This run uses the IHP SG13G2 PDK with a modified .lib file. The gates' delay, capacitance and power values were changed, so the results differ from those of the original IHP SG13G2. The other PDK files (.lef, .gds, wire RC) are unchanged.

$ cat config.mk
export PLATFORM = ihp-sg13g2
export DESIGN_NAME = pipeline_ctrl
export DESIGN_NICKNAME = d
export VERILOG_FILES = /design/src/rtl/cpu_types_pkg.sv /design/src/rtl/hazard_detect.sv /design/src/rtl/pipeline_ctrl.sv
export SDC_FILE = /design/constraint.sdc
export NUM_CORES = 1
export LEC_CHECK = 0
export BUFFER_PORTS_ARGS = -buffer_cell sg13g2_buf_2
export CAP_MARGIN = 20
export CORE_ASPECT_RATIO = 1.25
export CORE_UTILIZATION = 45
export CTS_CLUSTER_SIZE = 8
export DETAILED_ROUTE_END_ITERATION = 10
export LIB_FILES = /design/modified/sg13g2_stdcell_typ_1p20V_25C.lib
export PLACE_DENSITY = 0.73
export SETUP_SLACK_MARGIN = 0.1
export SKIP_CTS_REPAIR_TIMING = 1
export SLEW_MARGIN = 15
export SYNTH_ARGS = -nofsm -noshare
export SYNTH_HDL_FRONTEND = slang
export SYNTH_HIERARCHICAL = 1
export SYNTH_SLANG_ARGS = --single-unit
$ cat constraint.sdc
create_clock -name CLK -period 4.5 [get_ports CLK]
set_input_delay 0.9 -clock CLK [delete_from_list [all_inputs] [get_ports CLK]]
set_output_delay 0.9 -clock CLK [all_outputs]
set_load 0.01 [all_outputs]
$ cat src/rtl/cpu_types_pkg.sv
// cpu_types_pkg: shared pipeline-control types and latch-control constants
package cpu_types_pkg;
  typedef enum logic [1:0] {RUN, DWAIT, DRAIN, HALTED} ctrl_state_t;
  typedef struct packed {
    logic en;
    logic flush;
    logic freeze;
  } latch_ctrl_t;
  localparam latch_ctrl_t ADV  = 3'b100;
  localparam latch_ctrl_t HOLD = 3'b101;
  localparam latch_ctrl_t BUB  = 3'b110;
  localparam latch_ctrl_t OFF  = 3'b000;
endpackage

$ cat src/rtl/hazard_detect.sv
// hazard_detect: combinational load-use hazard compare between id_ex and if_id
module hazard_detect #(
  parameter int REG_W = 5
) (
  input  logic             ex_is_load,
  input  logic [REG_W-1:0] ex_rd,
  input  logic [REG_W-1:0] id_rs1,
  input  logic [REG_W-1:0] id_rs2,
  input  logic             id_use_rs1,
  input  logic             id_use_rs2,
  output logic             lu
);
  assign lu = ex_is_load && ex_rd != '0 &&
              ((id_use_rs1 && id_rs1 == ex_rd) || (id_use_rs2 && id_rs2 == ex_rd));
endmodule

$ cat src/rtl/pipeline_ctrl.sv
// pipeline_ctrl: per-cycle stall/flush/halt sequencer for the pipeline latches and PC
module pipeline_ctrl import cpu_types_pkg::*; #(
  parameter int CNT_W = 32,
  parameter int REG_W = 5
) (
  input  logic             CLK,
  input  logic             RST,
  input  logic             ihit,
  input  logic             dreq,
  input  logic             dhit,
  input  logic             ex_is_load,
  input  logic [REG_W-1:0] ex_rd,
  input  logic [REG_W-1:0] id_rs1,
  input  logic [REG_W-1:0] id_rs2,
  input  logic             id_use_rs1,
  input  logic             id_use_rs2,
  input  logic             br_mispredict,
  input  logic             mem_halt,
  output logic             ifid_en,
  output logic             ifid_flush,
  output logic             ifid_freeze,
  output logic             idex_en,
  output logic             idex_flush,
  output logic             idex_freeze,
  output logic             exmem_en,
  output logic             exmem_flush,
  output logic             exmem_freeze,
  output logic             memwb_en,
  output logic             memwb_flush,
  output logic             memwb_freeze,
  output logic             pc_en,
  output logic             halt,
  output logic [CNT_W-1:0] cyc_cnt,
  output logic [CNT_W-1:0] stall_cnt,
  output logic [CNT_W-1:0] flush_cnt
);
  ctrl_state_t state, nxt;
  latch_ctrl_t c_if, c_id, c_ex, c_wb;
  logic lu, stall_inc, flush_inc;

  hazard_detect #(.REG_W(REG_W)) u_hazard (
    .ex_is_load(ex_is_load),
    .ex_rd(ex_rd),
    .id_rs1(id_rs1),
    .id_rs2(id_rs2),
    .id_use_rs1(id_use_rs1),
    .id_use_rs2(id_use_rs2),
    .lu(lu)
  );

  assign {ifid_en, ifid_flush, ifid_freeze}    = c_if;
  assign {idex_en, idex_flush, idex_freeze}    = c_id;
  assign {exmem_en, exmem_flush, exmem_freeze} = c_ex;
  assign {memwb_en, memwb_flush, memwb_freeze} = c_wb;
  assign halt = state == HALTED && !RST;

  // Resolve this cycle's hazards by priority into latch controls, PC enable and next state
  always_comb begin
    c_if = ADV;
    c_id = ADV;
    c_ex = ADV;
    c_wb = ADV;
    pc_en = 1'b1;
    nxt = state;
    stall_inc = 1'b0;
    flush_inc = 1'b0;
    if (RST || state == HALTED) begin
      {c_if, c_id, c_ex, c_wb} = {OFF, OFF, OFF, OFF};
      pc_en = 1'b0;
      nxt = RST ? RUN : HALTED;
    end else if (state == DRAIN) begin
      {c_if, c_id, c_ex} = {BUB, BUB, BUB};
      pc_en = 1'b0;
      nxt = HALTED;
    end else if (state == RUN && mem_halt) begin
      {c_if, c_id, c_ex} = {BUB, BUB, BUB};
      pc_en = 1'b0;
      nxt = DRAIN;
    end else if (dreq && !dhit) begin
      {c_if, c_id, c_ex, c_wb} = {HOLD, HOLD, HOLD, HOLD};
      pc_en = 1'b0;
      nxt = DWAIT;
      stall_inc = 1'b1;
    end else begin
      nxt = RUN;
      if (br_mispredict) begin
        {c_if, c_id, c_ex} = {BUB, BUB, BUB};
        flush_inc = 1'b1;
      end else if (lu) begin
        {c_if, c_id} = {HOLD, BUB};
        pc_en = 1'b0;
        stall_inc = 1'b1;
      end else if (!ihit) begin
        c_if = BUB;
        pc_en = 1'b0;
        stall_inc = 1'b1;
      end
    end
  end

  // State register and performance counters; counters freeze once halted
  always_ff @(posedge CLK) begin
    if (RST) begin
      state <= RUN;
      cyc_cnt <= '0;
      stall_cnt <= '0;
      flush_cnt <= '0;
    end else begin
      state <= nxt;
      if (state != HALTED) cyc_cnt <= cyc_cnt + CNT_W'(1);
      if (stall_inc) stall_cnt <= stall_cnt + CNT_W'(1);
      if (flush_inc) flush_cnt <= flush_cnt + CNT_W'(1);
    end
  end
endmodule

$ cat ihp-sg13g2_excerpts/config.mk
# Some lines of ihp-sg13g2/config.mk
# The design's config.mk overrides what is set with ?=.
export DONT_USE_CELLS += \
sg13g2_lgcp_1 \
sg13g2_sighold \
sg13g2_slgcp_1 \
sg13g2_dfrbp_2
export IO_PLACER_V ?= Metal2
export IO_PLACER_H ?= Metal3
export MIN_ROUTING_LAYER    ?= Metal2
export MAX_ROUTING_LAYER    ?= Metal5
$ cat ihp-sg13g2_excerpts/tech.lef
# Some lines of ihp-sg13g2/lef/sg13g2_tech.lef
LAYER Metal1
  TYPE ROUTING ;
  DIRECTION HORIZONTAL ;
  PITCH 0.42 ;
  WIDTH 0.16 ;
END Metal1
LAYER Metal2
  TYPE ROUTING ;
  DIRECTION VERTICAL ;
  PITCH 0.48 ;
  WIDTH 0.20 ;
END Metal2
LAYER Metal3
  TYPE ROUTING ;
  DIRECTION HORIZONTAL ;
  PITCH 0.42 ;
  WIDTH 0.20 ;
END Metal3
LAYER Metal4
  TYPE ROUTING ;
  DIRECTION VERTICAL ;
  PITCH 0.48 ;
  WIDTH 0.20 ;
END Metal4
LAYER Metal5
  TYPE ROUTING ;
  DIRECTION HORIZONTAL ;
  PITCH 0.42 ;
  WIDTH 0.20 ;
END Metal5
# Some lines of ihp-sg13g2/lef/sg13g2_stdcell.lef
SITE CoreSite
  CLASS CORE ;
  SIZE 0.48 BY 3.78 ;
END CoreSite
$ cat ihp-sg13g2_excerpts/setRC.tcl
# Some lines of ihp-sg13g2/setRC.tcl
# Resistance in kohm and capacitance in pF, per um of wire. Final timing uses extracted values instead.
set_layer_rc -layer Metal2 -resistance 2.53519E-03 -capacitance 1.69121E-04
set_layer_rc -layer Metal3 -resistance 1.54329E-03 -capacitance 1.82832E-04
set_layer_rc -layer Metal4 -resistance 6.31424E-04 -capacitance 1.66454E-04
set_layer_rc -layer Metal5 -resistance 6.84051E-04 -capacitance 8.57431E-05
set_wire_rc -signal -resistance 2.07259E-03 -capacitance 1.73072E-04
set_wire_rc -clock -resistance 2.48603E-03 -capacitance 1.44812E-04
$ cat ihp-sg13g2_excerpts/modified/cells.lib
/* modified .lib (not the original values) */
/* An excerpt, not the whole library; the values are the modified ones that the flow read. It holds,
   for a selection of cell families, the type with the most total area after synthesis of the first
   run. It also covers part of the worst setup path after synthesis of the first run. Delay tables
   are given for some arcs of that path, cut to the rows and columns near its slews and loads. Where
   several tables fit an arc's edges, the slowest sets its delay; tables that set no delay on this
   path are left out. Further tables are examples, with their first few index points only.
   Everything else is left out. */
/* /design/modified/sg13g2_stdcell_typ_1p20V_25C.lib (modified) */
library (sg13g2_stdcell_typ_1p20V_25C) {
  delay_model : table_lookup;
  capacitive_load_unit (1,pf);
  leakage_power_unit : "1pW";
  time_unit : "1ns";
  voltage_unit : "1V";
  input_threshold_pct_fall : 50;
  input_threshold_pct_rise : 50;
  nom_voltage : 1.2;
  output_threshold_pct_fall : 50;
  output_threshold_pct_rise : 50;
  slew_lower_threshold_pct_fall : 20;
  slew_lower_threshold_pct_rise : 20;
  slew_upper_threshold_pct_fall : 80;
  slew_upper_threshold_pct_rise : 80;
  power_lut_template (POWER_7x7ds1) {
    variable_1 : input_transition_time;
    variable_2 : total_output_net_capacitance;
  }
  lu_table_template (TIMING_DELAY_7x7ds1) {
    variable_1 : input_net_transition;
    variable_2 : total_output_net_capacitance;
  }
  power_lut_template (passive_POWER_7x1ds1) {
    variable_1 : input_transition_time;
  }
  cell (sg13g2_a21oi_1) {
    area : 9.072;
    cell_leakage_power : 88.1473;
    pin (Y) {
      direction : "output";
      function : "!((A1*A2)+B1)";
      timing () {
        related_pin : "A2";
        timing_sense : negative_unate;
        timing_type : combinational;
        cell_rise (TIMING_DELAY_7x7ds1) {
          index_1 ("0.0966, 0.174");
          index_2 ("0.001, 0.0234");
          values ( \
            "0.118868, 0.314081", \
            "0.143194, 0.353891" \
          );
        }
      }
    }
    pin (A1) {
      direction : "input";
      capacitance : 0.00455102;
    }
    pin (A2) {
      direction : "input";
      capacitance : 0.00460473;
    }
    pin (B1) {
      direction : "input";
      capacitance : 0.00434622;
    }
  }
  cell (sg13g2_and4_1) {
    area : 14.5152;
    cell_leakage_power : 115.451;
    pin (X) {
      direction : "output";
      function : "(A*B*C*D)";
      timing () {
        related_pin : "A";
        timing_sense : positive_unate;
        timing_type : combinational;
        cell_rise (TIMING_DELAY_7x7ds1) {
          index_1 ("0.0186, 0.0966, 0.174");
          index_2 ("0.001, 0.0234, 0.039");
          values ( \
            "0.201396, 0.348071, 0.428726", \
            "0.254632, 0.402521, 0.483033", \
            "0.298112, 0.447624, 0.528672" \
          );
        }
      }
    }
    pin (A) {
      direction : "input";
      capacitance : 0.00324658;
    }
    pin (B) {
      direction : "input";
      capacitance : 0.00341923;
    }
    pin (C) {
      direction : "input";
      capacitance : 0.00341293;
    }
    pin (D) {
      direction : "input";
      capacitance : 0.00342384;
    }
  }
  cell (sg13g2_buf_1) {
    area : 7.2576;
    cell_leakage_power : 113.627;
    pin (X) {
      direction : "output";
      function : "A";
    }
    pin (A) {
      direction : "input";
      capacitance : 0.00339508;
    }
  }
  cell (sg13g2_buf_4) {
    area : 14.5152;
    pin (X) {
      direction : "output";
      function : "A";
      timing () {
        related_pin : "A";
        timing_sense : positive_unate;
        timing_type : combinational;
        cell_fall (TIMING_DELAY_7x7ds1) {
          index_1 ("0.174, 0.3294");
          index_2 ("0.001, 0.0936");
          values ( \
            "0.224145, 0.345278", \
            "0.287359, 0.417211" \
          );
        }
      }
    }
    pin (A) {
      direction : "input";
      capacitance : 0.00555323;
    }
  }
  cell (sg13g2_dfrbpq_1) {
    area : 48.9888;
    cell_leakage_power : 342.046;
    pin (Q) {
      direction : "output";
      function : "IQ";
      timing () {
        related_pin : "CLK";
        timing_sense : non_unate;
        timing_type : rising_edge;
        cell_rise (TIMING_DELAY_7x7ds1) {
          index_1 ("0.0186, 0.0966, 0.174");
          index_2 ("0.001, 0.0234");
          values ( \
            "0.204769, 0.290238", \
            "0.253987, 0.34021", \
            "0.287613, 0.373677" \
          );
        }
      }
    }
    pin (CLK) {
      direction : "input";
      capacitance : 0.00379446;
      internal_power () {
        rise_power (passive_POWER_7x1ds1) {
          index_1 ("0.0186, 0.0966, 0.174");
          values ( \
            "0.0163493, 0.0157775, 0.0158166" \
          );
        }
      }
    }
    pin (D) {
      direction : "input";
      capacitance : 0.00194488;
    }
    pin (RESET_B) {
      direction : "input";
      capacitance : 0.00696872;
    }
    ff (IQ,IQN) {
      clear : "RESET_B'";
      clocked_on : "CLK";
      next_state : "D";
    }
  }
  cell (sg13g2_inv_1) {
    area : 5.4432;
    cell_leakage_power : 41.5821;
    pin (Y) {
      direction : "output";
      function : "!(A)";
      timing () {
        related_pin : "A";
        timing_sense : negative_unate;
        timing_type : combinational;
        cell_rise (TIMING_DELAY_7x7ds1) {
          index_1 ("0.0186, 0.0966, 0.174");
          index_2 ("0.001, 0.0234, 0.039");
          values ( \
            "0.0265285, 0.109517, 0.165297", \
            "0.0513851, 0.164319, 0.222321", \
            "0.0638025, 0.207729, 0.272496" \
          );
        }
      }
    }
    pin (A) {
      direction : "input";
      capacitance : 0.00349829;
    }
  }
  cell (sg13g2_mux2_1) {
    area : 18.144;
    cell_leakage_power : 266.046;
    pin (X) {
      direction : "output";
      function : "(!S*A0)+(S*A1)";
      timing () {
        related_pin : "S";
        timing_sense : negative_unate;
        timing_type : combinational;
        when : "(A0 * !A1)";
        cell_fall (TIMING_DELAY_7x7ds1) {
          index_1 ("0.174, 0.3294, 0.6408");
          index_2 ("0.001, 0.0234");
          values ( \
            "0.26864, 0.360223", \
            "0.311057, 0.402771", \
            "0.3731, 0.464847" \
          );
        }
      }
    }
    pin (A0) {
      direction : "input";
      capacitance : 0.00380935;
    }
    pin (A1) {
      direction : "input";
      capacitance : 0.00395192;
    }
    pin (S) {
      direction : "input";
      capacitance : 0.00691892;
    }
  }
  cell (sg13g2_nand3_1) {
    area : 9.072;
    pin (Y) {
      direction : "output";
      function : "!(A*B*C)";
      timing () {
        related_pin : "A";
        timing_sense : negative_unate;
        timing_type : combinational;
        cell_fall (TIMING_DELAY_7x7ds1) {
          index_1 ("0.0186, 0.0966, 0.174");
          index_2 ("0.001, 0.0234");
          values ( \
            "0.0781947, 0.320833", \
            "0.123569, 0.386404", \
            "0.152427, 0.449146" \
          );
        }
      }
    }
    pin (A) {
      direction : "input";
      capacitance : 0.00328294;
    }
    pin (B) {
      direction : "input";
      capacitance : 0.00343082;
    }
    pin (C) {
      direction : "input";
      capacitance : 0.00339625;
    }
  }
  cell (sg13g2_nand4_1) {
    area : 10.8864;
    cell_leakage_power : 64.1003;
    pin (Y) {
      direction : "output";
      function : "!(A*B*C*D)";
    }
    pin (A) {
      direction : "input";
      capacitance : 0.00327297;
    }
    pin (B) {
      direction : "input";
      capacitance : 0.00343179;
    }
    pin (C) {
      direction : "input";
      capacitance : 0.00345314;
    }
    pin (D) {
      direction : "input";
      capacitance : 0.00341925;
    }
  }
  cell (sg13g2_nor2_1) {
    area : 7.2576;
    cell_leakage_power : 65.5096;
    pin (Y) {
      direction : "output";
      function : "!(A+B)";
      internal_power () {
        related_pin : "B";
        rise_power (POWER_7x7ds1) {
          index_1 ("0.0186, 0.0966");
          index_2 ("0.001, 0.0234, 0.039");
          values ( \
            "0.00210409, 0.00249764, 0.0025", \
            "0.00202551, 0.00225905, 0.0022925" \
          );
        }
      }
    }
    pin (A) {
      direction : "input";
      capacitance : 0.00370963;
    }
    pin (B) {
      direction : "input";
      capacitance : 0.00356125;
    }
  }
  cell (sg13g2_nor4_1) {
    area : 10.8864;
    pin (Y) {
      direction : "output";
      function : "!(A+B+C+D)";
      timing () {
        related_pin : "A";
        timing_sense : negative_unate;
        timing_type : combinational;
        cell_rise (TIMING_DELAY_7x7ds1) {
          index_1 ("0.0186, 0.0966, 0.174");
          index_2 ("0.001, 0.0234, 0.039");
          values ( \
            "0.16917, 0.558599, 0.826316", \
            "0.206095, 0.596663, 0.865057", \
            "0.230698, 0.624854, 0.89378" \
          );
        }
      }
    }
    pin (A) {
      direction : "input";
      capacitance : 0.00364383;
    }
    pin (B) {
      direction : "input";
      capacitance : 0.00366366;
    }
    pin (C) {
      direction : "input";
      capacitance : 0.00362624;
    }
    pin (D) {
      direction : "input";
      capacitance : 0.00345576;
    }
  }
  cell (sg13g2_o21ai_1) {
    area : 9.072;
    cell_leakage_power : 81.0496;
    pin (Y) {
      direction : "output";
      function : "!((A1+A2)*B1)";
      timing () {
        related_pin : "A1";
        timing_sense : negative_unate;
        timing_type : combinational;
        cell_rise (TIMING_DELAY_7x7ds1) {
          index_1 ("0.0186, 0.0966");
          index_2 ("0.001, 0.0234, 0.039");
          values ( \
            "0.0661731, 0.221391, 0.327674", \
            "0.0943948, 0.253472, 0.360035" \
          );
        }
      }
    }
    pin (A1) {
      direction : "input";
      capacitance : 0.00340527;
    }
    pin (A2) {
      direction : "input";
      capacitance : 0.00337401;
    }
    pin (B1) {
      direction : "input";
      capacitance : 0.00324173;
    }
  }
  cell (sg13g2_or3_1) {
    area : 12.7008;
    cell_leakage_power : 90.223;
    pin (X) {
      direction : "output";
      function : "(A+B+C)";
      timing () {
        related_pin : "A";
        timing_sense : positive_unate;
        timing_type : combinational;
        cell_rise (TIMING_DELAY_7x7ds1) {
          index_1 ("0.0186, 0.0966, 0.174");
          index_2 ("0.001, 0.0234, 0.039");
          values ( \
            "0.0626197, 0.128231, 0.17063", \
            "0.102279, 0.168273, 0.210633", \
            "0.129242, 0.196295, 0.238618" \
          );
        }
      }
    }
    pin (A) {
      direction : "input";
      capacitance : 0.00274988;
    }
    pin (B) {
      direction : "input";
      capacitance : 0.00267929;
    }
    pin (C) {
      direction : "input";
      capacitance : 0.00254726;
    }
  }
  cell (sg13g2_tiehi) {
    area : 7.2576;
    cell_leakage_power : 55.1628;
    pin (L_HI) {
      direction : "output";
      function : "1";
    }
  }
  cell (sg13g2_xnor2_1) {
    area : 14.5152;
    cell_leakage_power : 186.976;
    pin (Y) {
      direction : "output";
      function : "!(A^B)";
      internal_power () {
        related_pin : "B";
        rise_power (POWER_7x7ds1) {
          index_1 ("0.0186, 0.0966");
          index_2 ("0.001, 0.0234, 0.039");
          values ( \
            "0.0109774, 0.0109318, 0.0106828", \
            "0.0105121, 0.0107297, 0.0106768" \
          );
        }
      }
    }
    pin (A) {
      direction : "input";
      capacitance : 0.00860134;
    }
    pin (B) {
      direction : "input";
      capacitance : 0.00778511;
    }
  }
  cell (sg13g2_xor2_1) {
    area : 14.5152;
    pin (X) {
      direction : "output";
      function : "(A^B)";
      timing () {
        related_pin : "A";
        timing_sense : positive_unate;
        timing_type : combinational;
        when : "!B";
        cell_fall (TIMING_DELAY_7x7ds1) {
          index_1 ("0.0186, 0.0966, 0.174");
          index_2 ("0.001, 0.0234, 0.039");
          values ( \
            "0.0946695, 0.161125, 0.199372", \
            "0.125909, 0.193459, 0.231897", \
            "0.146905, 0.216327, 0.255029" \
          );
        }
      }
    }
    pin (A) {
      direction : "input";
      capacitance : 0.00879026;
    }
    pin (B) {
      direction : "input";
      capacitance : 0.00785748;
    }
  }
}
(results with the modified .lib)
## Word level (Yosys, flattened, before mapping)

Index checks and enable logic that the tools add are counted.

- Register bits after elaboration: 98
- Input port bits: 25

- Add/sub/neg operators: 3
- Equality and inequality tests: 5
- Multiplexer cells: 45
- Reductions and logical operators: 13

Operator list:

| operator | count |
|---|---|
| 32-bit by 1-bit adder with 32-bit output (second input constant) | 3 |
| 2-bit two-way mux | 18 |
| 1-bit two-way mux | 23 |
| 3-bit two-way mux | 4 |
| 5-bit equality test | 2 |
| 1-bit logical AND | 7 |
| 5-bit nonzero test | 1 |
| 2-bit equality test (second input constant) | 2 |
| 1-bit logical NOT | 2 |
| 2-bit logical NOT | 1 |
| 1-bit logical OR | 2 |
| 2-bit inequality test (second input constant) | 1 |

## Logic depth before layout (Yosys ltp)

Gate-level depths: netlist of the first run.

- Depth after elaboration: 10
- Mapped depth: 11

## Cells and area by module

Netlist of the first run, hierarchy kept.

Modules (own cells, without submodules):

| module | instances | cells each | area each (um^2) |
|---|---|---|---|
| pipeline_ctrl | 1 | 588 | 9,565.5 |
| hazard_detect | 1 | 17 | 217.7 |

## Least setup slack after synthesis of the first run

OpenSTA, ideal clock, no wires.

- Path type: input-to-reg
- From: input port id_rs1[4]
- To: register stall_cnt[31]
- Data arrival time: 3,491 ps
- Setup slack: 841 ps
- Stages on the path: 11
- Path buffers: 2
- Cell sequence: xor2_1 > nor4_1 > nand3_1 > a21oi_1 > nand2b_1 > a21o_1 > buf_2 > nand3_1 > buf_4 > nor4_1 > mux2_1

- Longest elaborated chain between the ends: 10

RTL lines:

| element | line | RTL |
|---|---|---|
| start: declaration | pipeline_ctrl.sv:13 | `input logic [REG_W-1:0] id_rs1,` |
| 5-bit equality test | hazard_detect.sv:14 | `((id_use_rs1 && id_rs1 == ex_rd) \|\| (id_use_rs2 && id_rs2 == ex_rd));` |
| 1-bit logical AND | hazard_detect.sv:14 |  |
| 1-bit logical OR | hazard_detect.sv:14 |  |
| 1-bit logical AND | hazard_detect.sv:13 | `assign lu = ex_is_load && ex_rd != '0 &&` |
| via lu | pipeline_ctrl.sv:39 | `logic lu, stall_inc, flush_inc;` |
| 1-bit two-way mux | pipeline_ctrl.sv:89 | `end else if (lu) begin` |
| 1-bit two-way mux | pipeline_ctrl.sv:86 | `if (br_mispredict) begin` |
| 1-bit two-way mux | pipeline_ctrl.sv:79 | `end else if (dreq && !dhit) begin` |
| 1-bit two-way mux | pipeline_ctrl.sv:75 | `end else if (state == RUN && mem_halt) begin` |
| 1-bit two-way mux | pipeline_ctrl.sv:71 | `end else if (state == DRAIN) begin` |
| 1-bit two-way mux | pipeline_ctrl.sv:67 | `if (RST \|\| state == HALTED) begin` |
| end signal: assignment | pipeline_ctrl.sv:111 | `if (stall_inc) stall_cnt <= stall_cnt + CNT_W'(1);` |
| end: declaration | pipeline_ctrl.sv:34 | `output logic [CNT_W-1:0] stall_cnt,` |

The timed path passes the listed nets, and every way through them passes these cells.
A chain may end at the register's enable or synchronous reset.

## Final worst setup path of the first run

- From: input port ex_rd[4]
- To: output port pc_en

- Longest elaborated chain between the ends: 10
- Elaborated cells on any way between the ends: 14
- Classes of those cells: eq/ne (2); mux (6); reduce/logical (6)

RTL lines:

| element | line | RTL |
|---|---|---|
| start: declaration | pipeline_ctrl.sv:12 | `input logic [REG_W-1:0] ex_rd,` |
| 5-bit equality test | hazard_detect.sv:14 |  |
| 1-bit logical AND | hazard_detect.sv:14 |  |
| 1-bit logical OR | hazard_detect.sv:14 |  |
| 1-bit logical AND (*) | hazard_detect.sv:13 |  |
| via lu | pipeline_ctrl.sv:39 |  |
| 1-bit two-way mux (*) | pipeline_ctrl.sv:89 |  |
| 1-bit two-way mux (*) | pipeline_ctrl.sv:86 |  |
| 1-bit two-way mux (*) | pipeline_ctrl.sv:79 |  |
| 1-bit two-way mux (*) | pipeline_ctrl.sv:75 |  |
| 1-bit two-way mux (*) | pipeline_ctrl.sv:71 |  |
| 1-bit two-way mux (*) | pipeline_ctrl.sv:67 |  |
| end: declaration | pipeline_ctrl.sv:31 | `output logic pc_en,` |

Mark *: on every way through the listed nets, which the timed path passes. The rest lies on a longest branch.

## The excerpt's cells in the synthesized netlist of the first run

Cells by type:

| cell type | count | area of all instances (um^2) |
|---|---|---|
| dfrbpq_1 | 98 | 4,800.9 |
| xnor2_1 | 44 | 638.7 |
| nor2_1 | 85 | 616.9 |
| nor4_1 | 28 | 304.8 |
| o21ai_1 | 33 | 299.4 |
| a21oi_1 | 31 | 281.2 |
| mux2_1 | 15 | 272.2 |
| nand4_1 | 25 | 272.2 |
| xor2_1 | 17 | 246.8 |
| nand3_1 | 27 | 244.9 |
| buf_1 | 32 | 232.2 |
| or3_1 | 17 | 215.9 |
| inv_1 | 32 | 174.2 |
| and4_1 | 8 | 116.1 |
| buf_4 | 2 | 29.0 |
| tiehi | 1 | 7.3 |
| other types (14) | 110 | 1,030.6 |
| total | 605 | 9,783.2 |

## Worst setup path after synthesis of the first run, arc by arc

OpenSTA, ideal clock, no wires.

- Path type: input-to-reg
- Arrival at the input port: 0.9000 ns

Arc by arc:

| cell type | arc | transitions | input slew (ns) | fanout | load (pF) | arc delay (ns) | output arrival (ns) |
|---|---|---|---|---|---|---|---|
| xor2_1 | A -> X | fall -> fall | 0.0000 | 1 | 0.0037 | 0.0952 | 0.9952 |
| nor4_1 | A -> Y | fall -> rise | 0.0438 | 1 | 0.0036 | 0.2255 | 1.2206 |
| nand3_1 | B -> Y | rise -> fall | 0.1810 | 1 | 0.0045 | 0.2183 | 1.4390 |
| a21oi_1 | A2 -> Y | fall -> rise | 0.1448 | 4 | 0.0145 | 0.2575 | 1.6965 |
| nand2b_1 | A_N -> Y | rise -> rise | 0.2190 | 2 | 0.0090 | 0.2475 | 1.9440 |
| a21o_1 | A2 -> X | rise -> rise | 0.0970 | 1 | 0.0040 | 0.1824 | 2.1264 |
| buf_2 | A -> X | rise -> rise | 0.0504 | 8 | 0.0272 | 0.2010 | 2.3274 |
| nand3_1 | A -> Y | rise -> fall | 0.1200 | 2 | 0.0090 | 0.2299 | 2.5573 |
| buf_4 | A -> X | fall -> fall | 0.2661 | 10 | 0.0378 | 0.3118 | 2.8691 |
| nor4_1 | A -> Y | fall -> rise | 0.0937 | 1 | 0.0070 | 0.3090 | 3.1781 |
| mux2_1 | S -> X | rise -> fall | 0.3235 | 1 | 0.0020 | 0.3134 | 3.4915 |

- Data arrival time: 3.4915 ns
- Data required time: 4.3330 ns
- Setup slack: 0.8415 ns

(results with the modified .lib)
==> results of run 1 <==
[flip-flops by register name (all words and copies together) (netlist names)]
signal	flops
stall_cnt	32
flush_cnt	32
cyc_cnt	32
state	2
[cells by family after synthesis]
family,after synthesis,share of synthesized area
AND/OR/NAND/NOR,291,0.277
flip-flops,98,0.491
buffers and inverters,71,0.0491
AO/OA/AOI/OAI,67,0.0632
XOR/XNOR,61,0.0905
multiplexers,15,0.0278
other,2,0.00148
[power by group]
part | total, mW | internal (mW) | switching [mW]
Sequential | 1.73 | 1.73 | 0.00468
Combinational | 0.0870 | 0.0337 | 0.0532
Clock | 1.33 | 0.981 | 0.353
[cell usage after synthesis, drive strengths merged]
cell type and number:
a21o 3, a21oi 31, and2 5, and3 3, and4 8, buf 39
dfrbpq 98, inv 32, mux2 15, nand2 36, nand2b 5, nand3 27
nand3b 6, nand4 25, nor2 87, nor2b 18, nor3 16, nor4 28
o21ai 33, or2 3, or3 17, or4 7, tiehi 1, tielo 1
xnor2 44, xor2 17
[cell type report]
cell class,count,area (um2)
clock buffer,31,876
tie,99,719
inverter,32,174
timing repair buffer,165,1440
multi-input combinational,434,4490
sequential,98,4800
fill,1164,8880
[final timing paths]
kind / startpoint / endpoint / slack, ns / cells after the start
worst max-delay path: ex_rd[4] / pc_en / 0.44 / 10
worst min-delay path: stall_cnt[4] / stall_cnt[4] / 0.45 / 1
worst min register to register: stall_cnt[4] / stall_cnt[4] / 0.45 / 1
worst max register to register: flush_cnt[3] / flush_cnt[29] / 1.50 / 5
[worst reg2reg max path, stage by stage (launching register included)]
cell      delay, ns
dfrbpq_1       0.36
nand4_1        0.59
nor2_2         0.31
nand4_1        0.79
nor4_1         0.48
mux2_1         0.33
[layer usage]
metal	global-route usage	up-vias	part of all wire
Metal1	-	2548	-
Metal4	0	0	0.022
Metal2	0.230	2068	0.58
Metal5	0	-	0
Metal3	0.110	89	0.40
==> key figures, run 1 <==
Finish
  – Non-filler instance count after layout: 859
  – Final net count: 872
  – Design Area, Final: ~0.012 mm2
  – Commonest cells after routing, fill and taps aside: buf_2, dfrbpq_1, tiehi
  – Ant diodes: 0
  – Layout cell share with drive strength beyond 1: 0.197
  – Synthesis-to-finish area growth: 27.7%
  – Final Util: 0.585
  – Commonest non-fill, non-tap cell in the layout: buf_2

Synth
  – Synth warnings: 4
  – Synth cell types: 30
  – Post-synth top area share: 0.491
  – Synthesis-stage register bit count: between 90 and 100
  – Synth area leader: dfrbpq_1
  – Avg Cell Area, Syn: 16.2 um2
  – Seq/Total Area, Yosys: 0.491
  – Post-Synthesis Cells: around 610
  – Synth Cell Area: roughly 0.0098 mm2
  – Top cells by area, synth: dfrbpq_1, xnor2_1, nor2_1

Route
  – Final ANT Viol Nets: 0
  – Via count: roughly 4700
  – # DRC: 0
  – Initial DRC Count: around 240
  – Routed wl Metal4: ~430 um
  – Wl on Metal2: roughly 11000 um
  – Drt wl/cell: 22.6 um
  – First-pass DRT Iterations: 4
  – Vias/cell: 5.48
  – Metal3 routed WL: ~7700 um
  – Final WL: slightly below 20000 um

Power
  – Pwr Total: about 3.2 mW
  – Pleak: about 570 nW
  – Power Dens Cells: ~250 mW/mm2
  – Maximum VDD drop: approximately 8.0 mV

Floorplan
  – IO Count: 135
  – Die width: 167 um
  – Die area: 0.0334 mm2
  – Site row count: 43
  – Initial core utilization: 0.458
  – Core area: 0.0214 mm2
  – # Taps: 0
  – Chip height: approximately 200 um

Timing
  – Hold WS: around 0.45 ns
  – Count of final setup violators: 0
  – Final setup margin: 0.442 ns
  – Pins over their fanout limit: 1
  – Fmax: 0.246 GHz
  – Clock Skews: a little over 0.01 ns
  – Worst-Margin Slew: approximately 0.8 ns
  – Final Hold Viols: 0
  – Min cycle time layout: approximately 4.1 ns
  – RSZ-0062 raised after global routing: no
  – Setup TNS: 0 ns
  – Period utilisation layout: 0.902
  – Max-slew violation count: 0
  – Max_slew headroom: 0.686

Run
  – MaxCap Viol Count: 0

Worst setup path
  – Crit path cell chain: buf_2 > xor2_1 > nor4_1 > nand3_1 > a21oi_1 > nand2b_1 > a21o_1 > buf_1 > nor2_1 > buf_2
  – CP endpoint kind: primary output
  – Buf+Inv Stages, Crit Path: 3
  – CP max stage delay: 0.30 ns
  – Most used cell, CP: buf_2
  – Worst-path cell with the longest stage delay: a21oi_1
  – Critical path launch point type: input pin
  – Cell family with most CP delay: simple AND/OR/NAND/NOR gates
  – Critical path class: in2out
  – Worst-path fanout max: 5
  – WP data arrival: 3.16 ns
  – WP data required: ~3.6 ns

CTS
  – Clock-pin slew on the worst setup and hold paths: ~0.08 ns
  – Worst skew pair latency: roughly 0.72 ns
  – Num CTS Buffers: 17
  – CTS max path bufs: 2
  – Max H-tree Level: 4
  – Root buf cell: buf_8
  – TritonCTS clock tree: built
  – Clock Sinks: 98

Place
  – Placed cells: a little over 800
  – Pre-CTS WS: around 0.26 ns
  – Port Buffers: 133
  – DP Area: between 0.01 and 0.015 mm2
  – RePlAce Congestion: between 0.6 and 0.7
  – DP HPWL: 15300 um

GRT
  – Total global routing overflow: 0
  – Gr usage total: 0.0808
  – Antenna violations before repair: 0
  – Vias in the first global route: about 4700
  – Wire length of the first global-routing pass: 30900 um
  – Largest net degree at the start of global routing: 17

Run status
  – Outcome: finished, violations left
  – Failing checks: max-fanout violations

Min path
  – Min-Delay Path Class: reg2reg
(Power assumes the default switching activity.)
==> run 2, diff against run 1 <==
==> constraint.sdc (replaced) <==
create_clock -name CLK -period 4.5 [get_ports CLK]
set_input_delay 0.225 -clock CLK [delete_from_list [all_inputs] [get_ports CLK]]
set_output_delay 0.225 -clock CLK [all_outputs]
set_load 0.01 [all_outputs]
(results with the modified .lib)
==> key figures, run 2 (synthesized netlist as in run 1, its figures left out) <==
Timing
  – Worst-Margin Slew: 0.871 ns (+0.0827 ns)
  – Clock Skews: 0.00771 ns (-0.00268 ns)
  – Pins over their fanout limit: 1 (unchanged)
  – Count of final setup violators: 0 (unchanged)
  – Fmax: 0.325 GHz (+32%)
  – Final Hold Viols: 0 (unchanged)
  – Hold WS: 0.0929 ns (-0.355 ns)
  – Setup TNS: 0 ns (unchanged)
  – Max-slew violation count: 0 (unchanged)
  – RSZ-0062 raised after global routing: no
  – Min cycle time layout: 3.08 ns (-0.981 ns)
  – Period utilisation layout: 0.684 (-0.218)
  – Max_slew headroom: 0.653 (-0.0330)

Worst setup path
  – Critical path launch point type: input pin
  – Cell family with most CP delay: simple AND/OR/NAND/NOR gates
  – Buf+Inv Stages, Crit Path: 2 (-1)
  – CP endpoint kind: flop
  – Critical path class: in2reg
  – Worst-path fanout max: 8 (+3)
  – CP max stage delay: 0.87 ns (+0.57 ns)
  – Worst-path cell with the longest stage delay: nand4_1
  – R2r setup slk: 1.44 ns (-0.06 ns)
  – WP data required: 5.07 ns (+1.47 ns)
  – WP data arrival: 3.65 ns (+0.49 ns)
  – Crit path cell chain: dlygate4sd3_1 > buf_2 > nor2_1 > and4_1 > nand4_1 > nor3_1 > mux2_1

Place
  – Port Buffers: 133 (unchanged)
  – DP HPWL: 15200 um (-1.0%)
  – RePlAce Congestion: 0.609 (+0.50%)
  – DP Area: 0.0116 mm2 (-0.27%)

Power
  – Power Dens Cells: 253 mW/mm2 (+0.12%)
  – Pwr Total: 3.15 mW (about the same)
  – Maximum VDD drop: 2.25 mV (-72%)
  – Pleak: 571 nW (about the same)

GRT
  – Antenna violations before repair: 0 (unchanged)
  – Wire length of the first global-routing pass: 30700 um (-0.63%)
  – Total global routing overflow: 0 (unchanged)
  – Gr usage total: 0.0798 (-0.00102)
  – Vias in the first global route: 4779 (+2.7%)
  – Largest net degree at the start of global routing: 17 (unchanged)

Finish
  – Design Area, Final: 0.0125 mm2 (-0.12%)
  – Layout cell share with drive strength beyond 1: 0.196 (-0.000479)
  – Synthesis-to-finish area growth: 27.6%
  – Final net count: 869 (-0.34%)
  – Largest registers: cyc_cnt (32), flush_cnt (32), stall_cnt (32)
  – Seq. cell area: 0.00480 mm2 (unchanged)
  – Commonest cells after routing, fill and taps aside: buf_2, dfrbpq_1, tiehi
  – Final Util: 0.584 (-0.000679)
  – Fill count: 1182 (+1.5%)
  – Ant diodes: 0 (unchanged)
  – Commonest non-fill, non-tap cell in the layout: buf_2
  – Multi-input combinational cell area: 0.00449 mm2 (unchanged)

Route
  – Initial DRC Count: 279 (+14%)
  – # DRC: 0 (unchanged)
  – Wl on Metal2: 11000 um (-2.4%)
  – Via count: 4722 (+0.36%)
  – First-pass DRT Iterations: 4 (unchanged)
  – Final WL: 19000 um (-2.0%)
  – Drt wl/cell: 22.3 um (-1.6%)
  – Vias/cell: 5.52 (+0.71%)
  – Routed wl Metal4: 363 um (-15%)
  – Metal3 routed WL: 7640 um (-0.53%)
  – Final ANT Viol Nets: 0 (unchanged)

CTS
  – Root buf cell: buf_8
  – TritonCTS clock tree: built
  – Num CTS Buffers: 17 (unchanged)
  – Clock Sinks: 98 (unchanged)
  – Max H-tree Level: 4 (unchanged)
  – Clock-pin slew on the worst setup and hold paths: 0.08 ns (about the same)
  – Worst skew pair latency: 0.72 ns (about the same)
  – CTS max path bufs: 2 (unchanged)

Run
  – MaxCap Viol Count: 0 (unchanged)

Floorplan
  – IO Count: 135 (unchanged)
  – Die width: 167 um (unchanged)
  – Chip height: 200 um (unchanged)
  – Site row count: 43 (unchanged)
  – Core area: 0.0214 mm2 (unchanged)
  – Die area: 0.0334 mm2 (unchanged)
  – # Taps: 0 (unchanged)
  – Initial core utilization: 0.458 (unchanged)

Run status
  – Outcome: finished, violations left
  – Failing checks: max-fanout violations

Min path
  – Min-Delay Path Class: in2reg
run 2: final cells by class:
type / count / area share
multi-input combinational: 434 / 0.359
tie: 99 / 0.0576
inverter: 32 / 0.0140
timing repair buffer: 162 / 0.114
sequential: 98 / 0.385
clock buffer: 31 / 0.0702
run 2: where the power goes:
group	switching, mW	total [mW]	internal, mW
Clock	0.353	1.33	0.981
Combinational	0.0530	0.0871	0.0340
Sequential	0.00466	1.73	1.73
Total	0.411	3.15	2.74
run 2: routing by layer:
| layer | share of wire | GRT usage | up-vias |
|---|---|---|---|
| Metal3 | 0.40 | 0.113 | 90 |
| Metal1 | - | - | 2535 |
| Metal5 | 0 | 0 | - |
| Metal4 | 0.019 | 0.000140 | 0 |
| Metal2 | 0.58 | 0.220 | 2097 |
run 2: path summary, 6_finish.rpt:
| check | end | cells past startpoint | startpoint |
|---|---|---|---|
| worst max register to register | flush_cnt[21] | 5 | flush_cnt[2] |
| worst min-delay path | state[0] | 4 | dhit |
| worst min register to register | stall_cnt[4] | 1 | stall_cnt[4] |
| worst max-delay path | flush_cnt[21] | 7 | RST |
run 2: tightest hold or removal path, delay by kind of cell:
kind	cells	cell delay, ns
AO/OA/AOI/OAI	1	0.17
AND/OR/NAND/NOR	2	0.27
buffers and inverters	1	0.10
run 2: metrics by stage:
step	setup WS (ns)	instances
after floorplan	1.52	702
after global placement	0.948	824
after detailed placement	0.849	824
after CTS	1.50	855
after global routing	1.08	856
final	1.42	856
==> run 3, diff against run 2 <==
ABC_AREA = 1   (was default)
PLACE_DENSITY = 0.74   (was 0.73)
clock period = 3.05 ns   (was 4.5 ns; I/O delays follow)
(results with the modified .lib)
==> key figures, run 3 <==
Run status
  – Outcome: finished, violations left
  – Failing checks: negative hold slack, max-fanout violations, negative setup slack

GRT
  – Antenna violations before repair: 0 (unchanged)
  – Largest net degree at the start of global routing: 17 (unchanged)
  – Wire length of the first global-routing pass: 27700 um (-9.8%)
  – Gr usage total: 0.0749 (-0.00488)
  – Vias in the first global route: 4585 (-4.1%)
  – Total global routing overflow: 0 (unchanged)

Timing
  – Max_slew headroom: 0.829 (+0.176)
  – RSZ-0062 raised after global routing: yes
  – Max-slew violation count: 0 (unchanged)
  – Fmax: between 0.2 and 0.3 GHz
  – Min cycle time layout: 3.86 ns
  – Worst-Margin Slew: 0.429 ns (-0.442 ns)
  – Setup TNS: -5.03 ns (-5.03 ns)
  – Clock Skews: 0.00479 ns (-0.00291 ns)
  – Period utilisation layout: 1.27
  – Pins over their fanout limit: 1 (unchanged)
  – Count of final setup violators: 11 (+11)
  – Final setup margin: -0.811 ns (-2.23 ns)
  – Final Hold Viols: 1 (+1)
  – Hold WS: -0.000289 ns (-0.0932 ns)

Synth
  – Top cells by area, synth: dfrbpq_1, inv_1, nand2_1
  – Synth Cell Area: 0.00916 mm2 (-6.4%)
  – Most frequent cells after synthesis: inv_1, dfrbpq_1, nand2_1
  – Synth warnings: 4 (unchanged)
  – Post-synth top area share: 0.524 (+0.0335)
  – Most numerous cell in the Yosys netlist: inv_1
  – Synth cell types: 31 (+3.3%)
  – Synthesis-stage register bit count: 98 (unchanged)
  – Ys flop type: dfrbpq_1
  – Avg Cell Area, Syn: 14.2 um2 (-12%)
  – Synth area leader: dfrbpq_1
  – Seq/Total Area, Yosys: 0.524 (+0.0335)
  – Post-Synthesis Cells: 647 (+6.9%)

Finish
  – Layout cell share with drive strength beyond 1: 0.223 (+0.0265)
  – Ant diodes: 0 (unchanged)
  – Fill count: 1070 (-9.5%)
  – Commonest cells after routing, fill and taps aside: buf_2, inv_1, tiehi
  – Commonest non-fill, non-tap cell in the layout: buf_2
  – Final net count: 987 (+14%)
  – Design Area, Final: 0.0125 mm2 (+0.49%)
  – Synthesis-to-finish area growth: 37.0%
  – Seq. cell area: 0.00480 mm2 (about the same)
  – Largest registers: cyc_cnt (32), flush_cnt (32), stall_cnt (32)
  – Multi-input combinational cell area: 0.00340 mm2 (-24%)

Route
  – # DRC: 0 (unchanged)
  – Via count: 4600 (-2.6%)
  – First-pass DRT Iterations: 4 (unchanged)
  – Wl on Metal2: 9900 um (-10%)
  – Initial DRC Count: 168 (-40%)
  – Vias/cell: 4.72 (-14%)
  – Final WL: 17700 um (-6.8%)
  – Drt wl/cell: 18.2 um (-18%)
  – Routed wl Metal4: 183 um (-50%)
  – Metal3 routed WL: 7670 um (+0.31%)
  – Final ANT Viol Nets: 0 (unchanged)

Worst setup path
  – CP max stage delay: 0.30 ns (-0.57 ns)
  – Worst-path cell with the longest stage delay: dfrbpq_2
  – Critical path launch point type: flop
  – Crit path cell chain: or2_1 > o21ai_1 > or2_1 > nor2_2 > buf_1 > buf_1 > buf_1 > buf_1 > buf_1 > buf_1 > buf_1 > buf_1 > buf_1 > buf_1 > buf_1 > buf_1 > buf_1 > buf_1 > buf_1 > buf_1 > buf_1 > o21ai_1 > nor2b_1
  – Critical path class: reg2reg
  – Cell family with most CP delay: buffers and inverters
  – CP endpoint kind: flop
  – WP data required: 3.60 ns (-1.47 ns)
  – Buf+Inv Stages, Crit Path: 17 (+15)
  – Worst-path fanout max: 4 (-4)
  – WP data arrival: 4.41 ns (+0.76 ns)
  – Most used cell, CP: buf_1

Floorplan
  – Initial core utilization: 0.465 (+0.00687)
  – Core area: 0.0197 mm2 (-7.8%)
  – # Taps: 0 (unchanged)
  – Chip height: 194 um (-2.7%)
  – Die width: 163 um (-2.6%)
  – Die area: 0.0316 mm2 (-5.2%)
  – Site row count: 41 (-4.7%)
  – IO Count: 135 (unchanged)

CTS
  – CTS max path bufs: 2 (unchanged)
  – Clock Sinks: 98 (unchanged)
  – Worst skew pair latency: 0.71 ns (about the same)
  – TritonCTS clock tree: built
  – Clock-pin slew on the worst setup and hold paths: 0.08 ns (about the same)
  – Root buf cell: buf_8
  – Max H-tree Level: 4 (unchanged)
  – Num CTS Buffers: 17 (unchanged)

Power
  – Pwr Total: 4.66 mW (+48%)
  – Power Dens Cells: 371 mW/mm2 (+47%)
  – Maximum VDD drop: 6.18 mV (+180%)
  – Pleak: 465 nW (-19%)

Min path
  – Min-Delay Path Class: in2reg

Place
  – Port Buffers: 133 (unchanged)
  – Pre-CTS WS: -0.580 ns (-1.43 ns)
  – DP HPWL: 14000 um (-7.4%)
  – DP Area: 0.0114 mm2 (-1.7%)
  – RePlAce Congestion: 0.595 (-2.2%)

Run
  – MaxCap Viol Count: 0 (unchanged)
[run 3: cells by family after synthesis]
logic type / count (synthesis) / share of synthesized area
AOI/OAI and AO/OA: 120 / 0.119
xor gates and xnor gates: 6 / 0.00951
buffers and inverters: 179 / 0.116
DFF: 98 / 0.524
other: 2 / 0.00159
and+or+nand+nor: 242 / 0.229
[run 3: area by class of cell]
class                           instances  share of cell area
Clock buffer                           31              0.0699
Tie cell                               99              0.0573
Inverter                              155              0.0694
Sequential cell                        98               0.383
Timing Repair Buffer                  223               0.149
Multi-Input combinational cell        368               0.271
[run 3: power by group]
part / internal [mW] / switching, mW / total (mW)
clock network: 1.45 / 0.517 / 1.96
registers: 2.55 / 0.00457 / 2.55
logic: 0.0583 / 0.0820 / 0.140
[run 3: worst paths after layout]
kind | start | endpoint | slack (ns) | cells past startpoint
min | RST | stall_cnt[24] | -0.0003 | 3
min reg2reg | stall_cnt[6] | stall_cnt[6] | 0.46 | 2
max reg2reg | state[1] | flush_cnt[2] | -0.81 | 23
max | state[1] | flush_cnt[2] | -0.81 | 23
[run 3: tightest hold or removal path, cell delays in order]
cell,delay [ns]
buf_2,0.12
buf_1,0.30
nor2_1,0.10
[run 3: metal layers]
metal	track usage	up-vias	share of wire
Metal2	0.186	1928	0.56
Metal4	0	0	0.010
Metal3	0.119	34	0.43
Metal1	-	2638	-
Metal5	0	-	0
[run 3: per-stage QoR]
stage / hold slack (ns) / std cells / util
5_1_grt: 0.0241 / 974 / 0.636
4_1_cts: -0.0881 / 952 / 0.623
3_5_place_dp: 0.432 / 921 / 0.578
2_1_floorplan: 0.383 / 744 / -
3_3_place_gp: 0.433 / 921 / 0.578
6_report: -0.000289 / 974 / 0.636
